$ cat config.mk
export PLATFORM = ihp-sg13g2
export DESIGN_NAME = alu_sequencer
export DESIGN_NICKNAME = d
export VERILOG_FILES = /design/src/rtl/alu_sequencer.sv
export SDC_FILE = /design/constraint.sdc
export NUM_CORES = 1
export LEC_CHECK = 0
export ABC_AREA = 0
export BUFFER_PORTS_ARGS = -buffer_cell sg13g2_buf_2
export CAP_MARGIN = 20
export CORE_MARGIN = 22
export CORE_UTILIZATION = 65
export CTS_BUF_LIST = sg13g2_buf_8
export DETAILED_ROUTE_END_ITERATION = 8
export PLACE_DENSITY = 0.82
export SLEW_MARGIN = 20
export SYNTH_ARGS = -nofsm -noshare
export SYNTH_HDL_FRONTEND = slang
export SYNTH_SLANG_ARGS = --single-unit
$ cat constraint.sdc
create_clock -name clk -period 50.2 [get_ports clk]
set_input_delay 7.53 -clock clk [delete_from_list [all_inputs] [get_ports clk]]
set_output_delay 7.53 -clock clk [all_outputs]
set_load 0.02 [all_outputs]
$ cat src/rtl/alu_sequencer.sv
// rtl/alu_sequencer.sv - multi-cycle ALU request sequencer with valid/ready handshakes
module alu_sequencer #(
    parameter int WIDTH      = 16,
    parameter int MUL_CYCLES = 4,
    parameter int DIV_CYCLES = 16
) (
    input  logic             clk,
    input  logic             rst_n,
    input  logic             in_valid,
    output logic             in_ready,
    input  logic [3:0]       in_opcode,
    input  logic [WIDTH-1:0] in_a,
    input  logic [WIDTH-1:0] in_b,
    output logic             out_valid,
    input  logic             out_ready,
    output logic [WIDTH-1:0] out_result,
    output logic             out_err,
    output logic [13:0]      ctrl_onehot,
    output logic             busy
);

    localparam int MAXC = (MUL_CYCLES > DIV_CYCLES) ? MUL_CYCLES : DIV_CYCLES;
    localparam int CW   = $clog2(MAXC + 1);

    localparam logic [WIDTH-1:0] W_MOD = WIDTH'(WIDTH);

    localparam logic [3:0] OP_ADD  = 4'd0;
    localparam logic [3:0] OP_SUB  = 4'd1;
    localparam logic [3:0] OP_MUL  = 4'd2;
    localparam logic [3:0] OP_DIV  = 4'd3;
    localparam logic [3:0] OP_AND  = 4'd4;
    localparam logic [3:0] OP_OR   = 4'd5;
    localparam logic [3:0] OP_NOT  = 4'd6;
    localparam logic [3:0] OP_XOR  = 4'd7;
    localparam logic [3:0] OP_NAND = 4'd8;
    localparam logic [3:0] OP_NOR  = 4'd9;
    localparam logic [3:0] OP_XNOR = 4'd10;
    localparam logic [3:0] OP_SHL  = 4'd11;
    localparam logic [3:0] OP_SHR  = 4'd12;

    typedef enum logic [1:0] {
        IDLE = 2'd0,
        EXEC = 2'd1,
        DONE = 2'd2
    } state_t;

    state_t state;
    state_t state_nxt;

    logic [CW-1:0]    cnt;
    logic [3:0]       op_q;
    logic [WIDTH-1:0] a_q;
    logic [WIDTH-1:0] b_q;
    logic [WIDTH-1:0] res_q;
    logic             err_q;
    logic [13:0]      onehot_q;

    logic             multi;
    logic [CW-1:0]    load_cnt;
    logic [13:0]      dec_onehot;

    logic [3:0]       ev_op;
    logic [WIDTH-1:0] ev_a;
    logic [WIDTH-1:0] ev_b;
    logic [WIDTH-1:0] ev_res;
    logic             ev_err;
    logic [WIDTH-1:0] sh;

    assign in_ready    = (state == IDLE);
    assign out_valid   = (state == DONE);
    assign busy        = (state != IDLE);
    assign out_result  = res_q;
    assign out_err     = err_q;
    assign ctrl_onehot = onehot_q;

    // Latency class of the incoming opcode: multi-cycle ops park in EXEC with a preloaded down-counter
    always_comb begin
        multi    = 1'b0;
        load_cnt = '0;
        if (in_opcode == OP_MUL && MUL_CYCLES > 1) begin
            multi    = 1'b1;
            load_cnt = CW'(MUL_CYCLES - 1);
        end else if (in_opcode == OP_DIV && DIV_CYCLES > 1) begin
            multi    = 1'b1;
            load_cnt = CW'(DIV_CYCLES - 1);
        end
        dec_onehot = (in_opcode <= OP_SHR) ? (14'd1 << in_opcode) : 14'd0;
    end

    // Single shared datapath: fed from the ports when finishing at acceptance, else from captured operands
    always_comb begin
        ev_op  = (state == IDLE) ? in_opcode : op_q;
        ev_a   = (state == IDLE) ? in_a : a_q;
        ev_b   = (state == IDLE) ? in_b : b_q;
        ev_res = '0;
        ev_err = 1'b0;
        sh     = ev_b % W_MOD;
        case (ev_op)
            OP_ADD:  ev_res = ev_a + ev_b;
            OP_SUB:  ev_res = ev_a - ev_b;
            OP_MUL:  ev_res = ev_a * ev_b;
            OP_DIV: begin
                if (ev_b == '0) begin
                    ev_res = '1;
                    ev_err = 1'b1;
                end else begin
                    ev_res = ev_a / ev_b;
                end
            end
            OP_AND:  ev_res = ev_a & ev_b;
            OP_OR:   ev_res = ev_a | ev_b;
            OP_NOT:  ev_res = ~ev_a;
            OP_XOR:  ev_res = ev_a ^ ev_b;
            OP_NAND: ev_res = ~(ev_a & ev_b);
            OP_NOR:  ev_res = ~(ev_a | ev_b);
            OP_XNOR: ev_res = ~(ev_a ^ ev_b);
            OP_SHL:  ev_res = ev_a << sh;
            OP_SHR:  ev_res = ev_a >> sh;
            default: ev_err = 1'b1;
        endcase
    end

    // State register
    always_ff @(posedge clk or negedge rst_n) begin
        if (!rst_n) begin
            state <= IDLE;
        end else begin
            state <= state_nxt;
        end
    end

    // Next-state: accept in IDLE, count down in EXEC, wait for consumer in DONE
    always_comb begin
        state_nxt = state;
        case (state)
            IDLE: if (in_valid) state_nxt = multi ? EXEC : DONE;
            EXEC: if (cnt == CW'(1)) state_nxt = DONE;
            DONE: if (out_ready) state_nxt = IDLE;
            default: state_nxt = IDLE;
        endcase
    end

    // Operand capture, latency counter and result registers
    always_ff @(posedge clk or negedge rst_n) begin
        if (!rst_n) begin
            cnt      <= '0;
            op_q     <= '0;
            a_q      <= '0;
            b_q      <= '0;
            res_q    <= '0;
            err_q    <= 1'b0;
            onehot_q <= '0;
        end else begin
            case (state)
                IDLE: begin
                    if (in_valid) begin
                        op_q     <= in_opcode;
                        a_q      <= in_a;
                        b_q      <= in_b;
                        onehot_q <= dec_onehot;
                        if (multi) begin
                            cnt <= load_cnt;
                        end else begin
                            res_q <= ev_res;
                            err_q <= ev_err;
                        end
                    end
                end
                EXEC: begin
                    if (cnt == CW'(1)) begin
                        res_q <= ev_res;
                        err_q <= ev_err;
                        cnt   <= '0;
                    end else begin
                        cnt <= cnt - CW'(1);
                    end
                end
                DONE: begin
                    if (out_ready) onehot_q <= '0;
                end
                default: ;
            endcase
        end
    end

endmodule

==> results.cfg, run 1 <==
[critical_path]
r2r_end = out_result[0]
endpoint_kind = flop
arrival_ps = 26910
worst-path-max-fanout = 8
crit_path_max_incr_delay_ps = 500
cpMostUsedCell = a221oi_1
r2r_setup_slack_ps = 29720
critical_path_class = in2reg
worst_path_max_delay_cell = a221oi_1
critical_path.startpoint_type = input port
r2r_cells = 107
crit_required_ps = 50310
reg2reg_from = state[1]

[min_path]
min_path_type = reg2reg
hold_end = cnt[4]
hold-path-cell-count = 2
hp-start = cnt[4]

[yosys]
ys.flop_type = dfrbpq_1
ys_seq_elements = 73
yosysWarningCount = 1
postSynthNetCount = 3795
synth.distinct_cells = 47
yosysSeqAreaShare_pct = 8.25
synth_area_um2 = 43400
syn_inst = 3755
avgSynthCellArea_um2 = 11.5

[floorplanning]
tap_cells = 0
initial_utilization_pct = 65.4
rows = 68
design.portCount = 74
core_area_um2 = 66300
die_width_um = 302
die_height_um = 302
dieArea_um2 = 91400

[sta]
finClkSkew_ps = 17.3
fin_crit_ps = 26790
fanout_violations = 1
period_share_pct = 53.4
relSlewSlack_pct = 72.1
tightest_slew_ps = 699
grt_setup_unrepaired = no
slew_viol_final = 0
setup_viol = 0
max_freq_mhz = 37.3
finalHoldViolations = 0
finalSetupTns_ps = 0

[routing]
wl_metal4_um = 15800
drt-total-wl_um = 109000
vias = 27100
drt_iter0_drc = 2444
dr.max_layer_used = Metal5
routedWlPerCell_um = 29.9
wl_metal3_um = 47100
viasPerCell = 7.40
remaining_drc_errors = 0
dr.pass1.iters = 5
routedLengthmetal2_um = 44500
drtAntennaViolNets = 0

[place]
dpl.hpwl_um = 90200
place.gp.congestion = 0.671
placedInstanceArea_um2 = 39200
port_buffers = 72

[finish]
num_antenna_cells = 0
design_area_um2 = 39600
syn_to_final_growth_pct = -8.67
nNetsFinal = 3699
drive_above_1_share_pct = 4.94

[clock_tree]
clockRootBuffer = buf_8
holdBufCountCts = 0
cts_made_buffers = 17
clkLatencyLatePin_ps = 240
cts_resized = 0
clk_transition_reported_paths_ps = 40
ctsHtreeMaxLevel = 4
cts_buffer_depth = 2
cts.sink_count = 73
postCtsSetupBuffers = 0
tritoncts = done

[global_routing]
globalRoute.totalOverflow = 0
grt_max_degree = 17
grt_pass1_wl_um = 167000
antenna_found_initial = 0
grt_usage_pct = 15.4
grt_pass1_vias = 24702

[job]
drv_cap = 0

[outcome]
status = complete, but fails checks
violations = max-fanout violations
[stage by stage]
stage	instances	setup WS, ps	utilization (%)	hold WS [ps]
5_1_grt	3664	21900	59.8	293
6_report	3664	23410	59.8	283
3_3_place_gp	3640	24470	59.1	271
3_5_place_dp	3640	23820	59.1	276
4_1_cts	3664	24020	59.8	285
2_1_floorplan	3755	27630	-	261
[cells in the final DEF, fill, tap and decap left out, types with 23 or more instances in the layout]
master,synthesis,layout
a21o_1,124,124
a21oi_1,267,267
a21oi_2,23,23
a221oi_1,123,123
a22oi_1,80,80
and2_1,93,93
and4_1,28,28
buf_1,184,329
buf_2,55,72
dfrbpq_1,73,73
inv_1,68,75
mux2_1,82,82
nand2_1,465,465
nand2b_1,71,71
nand3_1,130,130
nand4_1,66,66
nor2_1,370,370
nor2b_1,39,39
nor3_1,106,106
nor4_1,52,52
o21ai_1,367,367
or2_1,46,46
or3_1,23,23
xnor2_1,334,334
xor2_1,90,90
[Yosys cell counts, drive strengths merged, types with 47 or more instances]
cell type | count | area share [%]
nand2b | 74 | 1.6
xnor2 | 334 | 11
a21o | 129 | 3.8
a21oi | 290 | 6.4
nand3 | 130 | 2.7
a22oi | 80 | 2.0
nand2 | 474 | 8.0
inv | 69 | 0.90
and2 | 94 | 2.0
nor2 | 378 | 6.4
buf | 515 | 17
nand4 | 66 | 1.7
or2 | 47 | 0.99
o21ai | 367 | 7.7
nor3 | 115 | 2.6
nor4 | 72 | 2.3
dfrbpq | 73 | 8.2
xor2 | 90 | 3.0
mux2 | 84 | 3.5
a221oi | 123 | 4.1
[flip-flops by register name (all words and copies together), names as in the netlist]
register / flops
out_err: 1
a_q: 16
ctrl_onehot: 13
state: 2
op_q: 4
cnt: 5
out_result: 16
b_q: 16
[worst max-delay path, delay by kind of cell]
family	cells	cell delay [ps]
AOI/OAI and AO/OA	58	10930
and+or+nand+nor	34	6230
muxes	3	680
buffers and inverters	8	1250
xor gates and xnor gates	2	300
[layout make-up]
class / count / area, um^2
inverters: 69 / 388
clock buffers: 17 / 401
multi-input cells: 3096 / 32200
repair buffers: 401 / 3040
flip-flops and latches: 73 / 3580
fillers: 3862 / 26700
clock inverters: 7 / 38.1
tie cells: 1 / 7.26
[layer usage]
| layer | track usage [%] | vias to the layer above |
|---|---|---|
| Metal1 | - | 12703 |
| Metal2 | 35.6 | 12192 |
| Metal3 | 24.2 | 2021 |
| Metal4 | 2.98 | 184 |
| Metal5 | 0.497 | - |
[how the worst max path moves through the flow]
stage,cells past startpoint,to,start
finish,105,out_result[0],in_b[10]
global route,105,out_result[0],in_b[10]
CTS,106,out_result[0],in_b[10]
detailed placement,106,out_result[0],in_b[10]
global placement,105,out_result[0],in_b[10]
floorplan,137,out_result[0],in_b[7]
[logic make-up (layout without fill, tap and decap cells)]
group / Yosys count / after routing / share of synthesized area (%)
xor+xnor: 424 / 424 / 14.2
mux: 85 / 85 / 3.61
flops: 73 / 73 / 8.25
buf+inv: 585 / 494 / 17.6
compound gates: 989 / 989 / 24.0
simple gates: 1598 / 1598 / 32.4
other cells: 1 / 1 / 0.0167
Power of run 1 is not shown: default switching activity piles up to over one toggle a cycle in this logic, so the estimate is an artifact.
==> inputs of run 2 (changes only) <==
--- a/config.mk
+++ b/config.mk
@@ -9,10 +9,10 @@
 export BUFFER_PORTS_ARGS = -buffer_cell sg13g2_buf_2
 export CAP_MARGIN = 20
 export CORE_MARGIN = 22
-export CORE_UTILIZATION = 65
+export CORE_UTILIZATION = 61
 export CTS_BUF_LIST = sg13g2_buf_8
 export DETAILED_ROUTE_END_ITERATION = 8
-export PLACE_DENSITY = 0.82
+export PLACE_DENSITY = 0.8
 export SLEW_MARGIN = 20
 export SYNTH_ARGS = -nofsm -noshare
 export SYNTH_HDL_FRONTEND = slang
==> constraint.sdc (replaced) <==
create_clock -name clk -period 21.9 [get_ports clk]
set_input_delay 3.285 -clock clk [delete_from_list [all_inputs] [get_ports clk]]
set_output_delay 3.285 -clock clk [all_outputs]
set_load 0.02 [all_outputs]
==> run 2 against run 1 <==
  * The flow still finishes with violations (max-fanout violations)
  * Core utilization down 2.4 points
  * Wire length up 2.7%
  * Clock skew down 9.5 ps
  * Sequential share of layout area down 0.18 points
  * Flip-flop and latch count unchanged
  * Design area up 2.1%
  * Count of clock-buffer cells in the layout unchanged
  * Register-to-register slack worse by 26000 ps
  * Final cell count up 2.6%
  * Critical path depth up 9
  * Largest cell class unchanged
==> results.cfg, run 2 (same netlist as run 1, synthesis figures left out) <==
[sta]
setup_viol = 0
finalHoldViolations = 0
worst_slack_ps = 820
fin_crit_ps = 21080
finClkSkew_ps = 7.77
slew_viol_final = 0
relSlewSlack_pct = 70.3
fanout_violations = 1
tightest_slew_ps = 744
holdWs_ps = 288
finalSetupTns_ps = 0
max_freq_mhz = 47.4
period_share_pct = 96.3

[critical_path]
worst-path-max-fanout = 8
cpMostUsedCell = o21ai_1
critical_path.startpoint_type = input port
worst_path_max_delay_cell = a221oi_1
critical_path_class = in2reg
crit_path_max_incr_delay_ps = 310
r2r_cells = 115
crit_required_ps = 22010
arrival_ps = 21190
endpoint_kind = flop

[floorplanning]
die_width_um = 311
design.portCount = 74
initial_utilization_pct = 61.5
dieArea_um2 = 96500
tap_cells = 0
core_area_um2 = 70500
die_height_um = 311
rows = 70

[routing]
drtAntennaViolNets = 0
viasPerCell = 7.41
remaining_drc_errors = 0
dr.pass1.iters = 5
vias = 27844
drt_iter0_drc = 2861
routedWlPerCell_um = 29.9
drt-total-wl_um = 112000

[clock_tree]
ctsHtreeMaxLevel = 4
cts_buffer_depth = 2
holdBufCountCts = 0
clockRootBuffer = buf_8
clkLatencyLatePin_ps = 240
tritoncts = done
cts_made_buffers = 17
cts.sink_count = 73
clk_transition_reported_paths_ps = 40

[finish]
layout_commonest_cell = nand2_1
num_antenna_cells = 0
drive_above_1_share_pct = 5.77
utilization_pct = 57.3
final_cell_mix = nand2_1 (464), buf_1 (398), nor2_1 (369), o21ai_1 (367), xnor2_1 (334)
syn_to_final_growth_pct = -6.77
nNetsFinal = 3795

[place]
dp_slack_ps = -264
port_buffers = 72
place.gp.congestion = 0.635
dpl.hpwl_um = 91600

[job]
drv_cap = 0

[global_routing]
grt_max_degree = 17
grt_usage_pct = 14.6
antenna_found_initial = 0
globalRoute.totalOverflow = 0
grt_pass1_wl_um = 170000
grt_pass1_vias = 25071

[outcome]
status = complete, but fails checks
violations = max-fanout violations

[min_path]
hold-path-cell-count = 2
min_path_type = reg2reg
==> run 2: per-layer routing <==
layer,global-route usage [%],up-vias,wire [um]
Metal1,-,12897,-
Metal2,34.2,12624,46400
Metal3,22.3,2137,47400
Metal4,2.73,186,16300
Metal5,0.570,-,2220
==> run 2: what timing repair did <==
item | 4_1_cts | 5_1_grt
resized for setup | 0 | 14
pin swaps | 1 | 54
endpoints found under the setup margin | 1 | 2
setup buffers | 4 | 96
==> run 2: path summary, 6_finish.rpt <==
kind                                      from             end  slack (ps)
worst min-delay path            ctrl_onehot[3]  ctrl_onehot[3]         290
min in group asynchronous                rst_n         a_q[12]        3260
max in group asynchronous                rst_n          a_q[3]       17710
worst min register to register  ctrl_onehot[3]  ctrl_onehot[3]         290
worst max register to register        state[1]   out_result[0]        3270
worst max-delay path                  in_b[13]   out_result[0]         820
==> run 2: worst max-delay path: cells and delay by family <==
family | cells | cell delay (ps)
compound gates | 52 | 8060
xor+xnor | 2 | 280
buf+inv | 18 | 2680
mux | 3 | 580
simple gates | 39 | 6290
==> run 2: layout make-up <==
type | count | area (um^2)
multi-input cells | 3096 | 32200
fillers | 4247 | 30100
clock inverters | 7 | 38.1
flip-flops and latches | 73 | 3580
clock buffers | 17 | 401
inverters | 69 | 388
repair buffers | 497 | 3820
tie cells | 1 | 7.26
==> run 2: stage by stage <==
stage          area [um^2]  cells
2_1_floorplan        43400   3755
3_3_place_gp         39100   3636
3_5_place_dp         39100   3636
4_1_cts              39600   3664
5_1_grt              40400   3760
6_report             40400   3760
Power of run 2 is left out for the same reason.
==> inputs of run 3 (changes only) <==
--- a/config.mk
+++ b/config.mk
@@ -9,10 +9,11 @@
 export BUFFER_PORTS_ARGS = -buffer_cell sg13g2_buf_2
 export CAP_MARGIN = 20
 export CORE_MARGIN = 22
-export CORE_UTILIZATION = 61
+export CORE_UTILIZATION = 60
 export CTS_BUF_LIST = sg13g2_buf_8
 export DETAILED_ROUTE_END_ITERATION = 8
-export PLACE_DENSITY = 0.8
+export PLACE_DENSITY = 0.79
+export REMOVE_ABC_BUFFERS = 1
 export SLEW_MARGIN = 20
 export SYNTH_ARGS = -nofsm -noshare
 export SYNTH_HDL_FRONTEND = slang
==> run 3 against run 2 <==
  * The run still ends with max-fanout violations unresolved
  * Non-clock buffer count shrank 12
  * Maximum frequency up 0.11%
  * Design area decreased by 0.31%
  * Critical path depth down 1
  * Clock skew up 5.6 ps
  * Count of clock-buffer cells in the layout unchanged
  * Die area grew 1.4%
  * Global-route usage up 0.44 points
==> results.cfg, run 3 (same netlist as run 1, synthesis figures left out) <==
[floorplanning]
dieArea_um2 = 97900
die_width_um = 313
tap_cells = 0
core_area_um2 = 71000
design.portCount = 74
die_height_um = 313
initial_utilization_pct = 61.1
rows = 70

[finish]
drive_above_1_share_pct = 5.52
syn_to_final_growth_pct = -7.06
final_cell_mix = nand2_1 (465), buf_1 (396), nor2_1 (369), o21ai_1 (367), xnor2_1 (334)
layout_commonest_cell = nand2_1
utilization_pct = 56.8
nNetsFinal = 3783
num_antenna_cells = 0
fillers = 4255

[sta]
fin_crit_ps = 21060
max_freq_mhz = 47.5
slew_viol_final = 0
fanout_violations = 1
period_share_pct = 96.2
finalHoldViolations = 0
finClkSkew_ps = 13.3
worst_slack_ps = 842
relSlewSlack_pct = 67.4
tightest_slew_ps = 818
setup_viol = 0

[clock_tree]
tritoncts = done
ctsHtreeMaxLevel = 4
clk_transition_reported_paths_ps = 40
cts_made_buffers = 17
holdBufCountCts = 0
clkLatencyLatePin_ps = 250
cts.sink_count = 73
cts_buffer_depth = 2
clockRootBuffer = buf_8

[routing]
routedWlPerCell_um = 31.3
routedLengthmetal2_um = 47000
drtAntennaViolNets = 0
vias = 27890
remaining_drc_errors = 0
drt_iter0_drc = 3098
dr.pass1.iters = 5
viasPerCell = 7.44
wl_metal4_um = 17100
drt-total-wl_um = 117000
wl_metal3_um = 50700

[global_routing]
antenna_found_initial = 0
grt_pass1_wl_um = 174000
grt_usage_pct = 15.0
top_usage_layer = Metal2
grt_max_degree = 17
grt_pass1_vias = 24912
metal2_usage_pct = 34.6
metal3_usage_pct = 23.6
grtUsagemetal4_pct = 2.53
globalRoute.totalOverflow = 0

[critical_path]
critical_path_class = in2reg
r2r_setup_slack_ps = 3250
crit_path_max_incr_delay_ps = 350
reg2reg_from = state[1]
worst_path_max_delay_cell = a221oi_1
crit_required_ps = 22020
arrival_ps = 21180
critical_path.startpoint_type = input port
endpoint_kind = flop
critPathLaunch = in_b[13]
worst-path-max-fanout = 8

[outcome]
status = complete, but fails checks
violations = max-fanout violations

[min_path]
hp-start = ctrl_onehot[2]
min_path_type = reg2reg

[place]
port_buffers = 72
dp_slack_ps = -296
place.gp.congestion = 0.641
dpl.hpwl_um = 96200

[job]
drv_cap = 0
==> run 3: changes by cell type in the layout (fill, tap and decap cells not counted), sizes merged <==
cell	change
buf	-12
==> run 3: worst paths after layout <==
path / endpoint / cells after the start
setup / recovery: out_result[0] / 113
hold / removal: ctrl_onehot[2] / 2
setup reg to reg: out_result[0] / 114
hold reg to reg: ctrl_onehot[2] / 2
max in group asynchronous: b_q[15] / 7
min in group asynchronous: a_q[13] / 2
==> run 3: area by class of cell <==
cell class / count / area (um^2) / share of cell area (%)
inverter: 69 / 388 / 0.963
sequential: 73 / 3580 / 8.87
clock buffer: 17 / 401 / 0.995
timing repair buffer: 485 / 3690 / 9.15
multi-input combinational: 3096 / 32200 / 79.9
clock inverter: 7 / 38.1 / 0.0945
tie: 1 / 7.26 / 0.0180
==> run 3: layer usage <==
metal | part of all wire (%) | up-vias
Metal1 | - | 12879
Metal5 | 2.0 | -
Metal2 | 40 | 12642
Metal4 | 15 | 184
Metal3 | 43 | 2185
==> run 3: repair_timing <==
action / in CTS / in global routing
pin swaps: 1 / 39
setup buffers: 1 / 81
gates resized for setup: 0 / 10
endpoints found under the setup margin: 1 / 2
hold endpoints to repair: 0 / 0
==> run 3: critical path: cells and delay by family <==
family          cells  cell delay (ps)
mux                 5              910
simple gates       33             5020
compound gates     55             8930
buf+inv            17             2570
xor+xnor            3              460
==> run 3: through the flow <==
stage / hold WS [ps] / instance area [um^2] / setup TNS [ps] / std cells
6_report: 283 / 40300 / 0 / 3748
5_1_grt: 303 / 40300 / -200 / 3748
4_1_cts: 284 / 39600 / 0 / 3667
3_5_place_dp: 276 / 39200 / -296 / 3642
3_3_place_gp: 271 / 39200 / 0 / 3642
2_1_floorplan: 261 / 36100 / 0 / 3239
Power of run 3 is left out for the same reason.
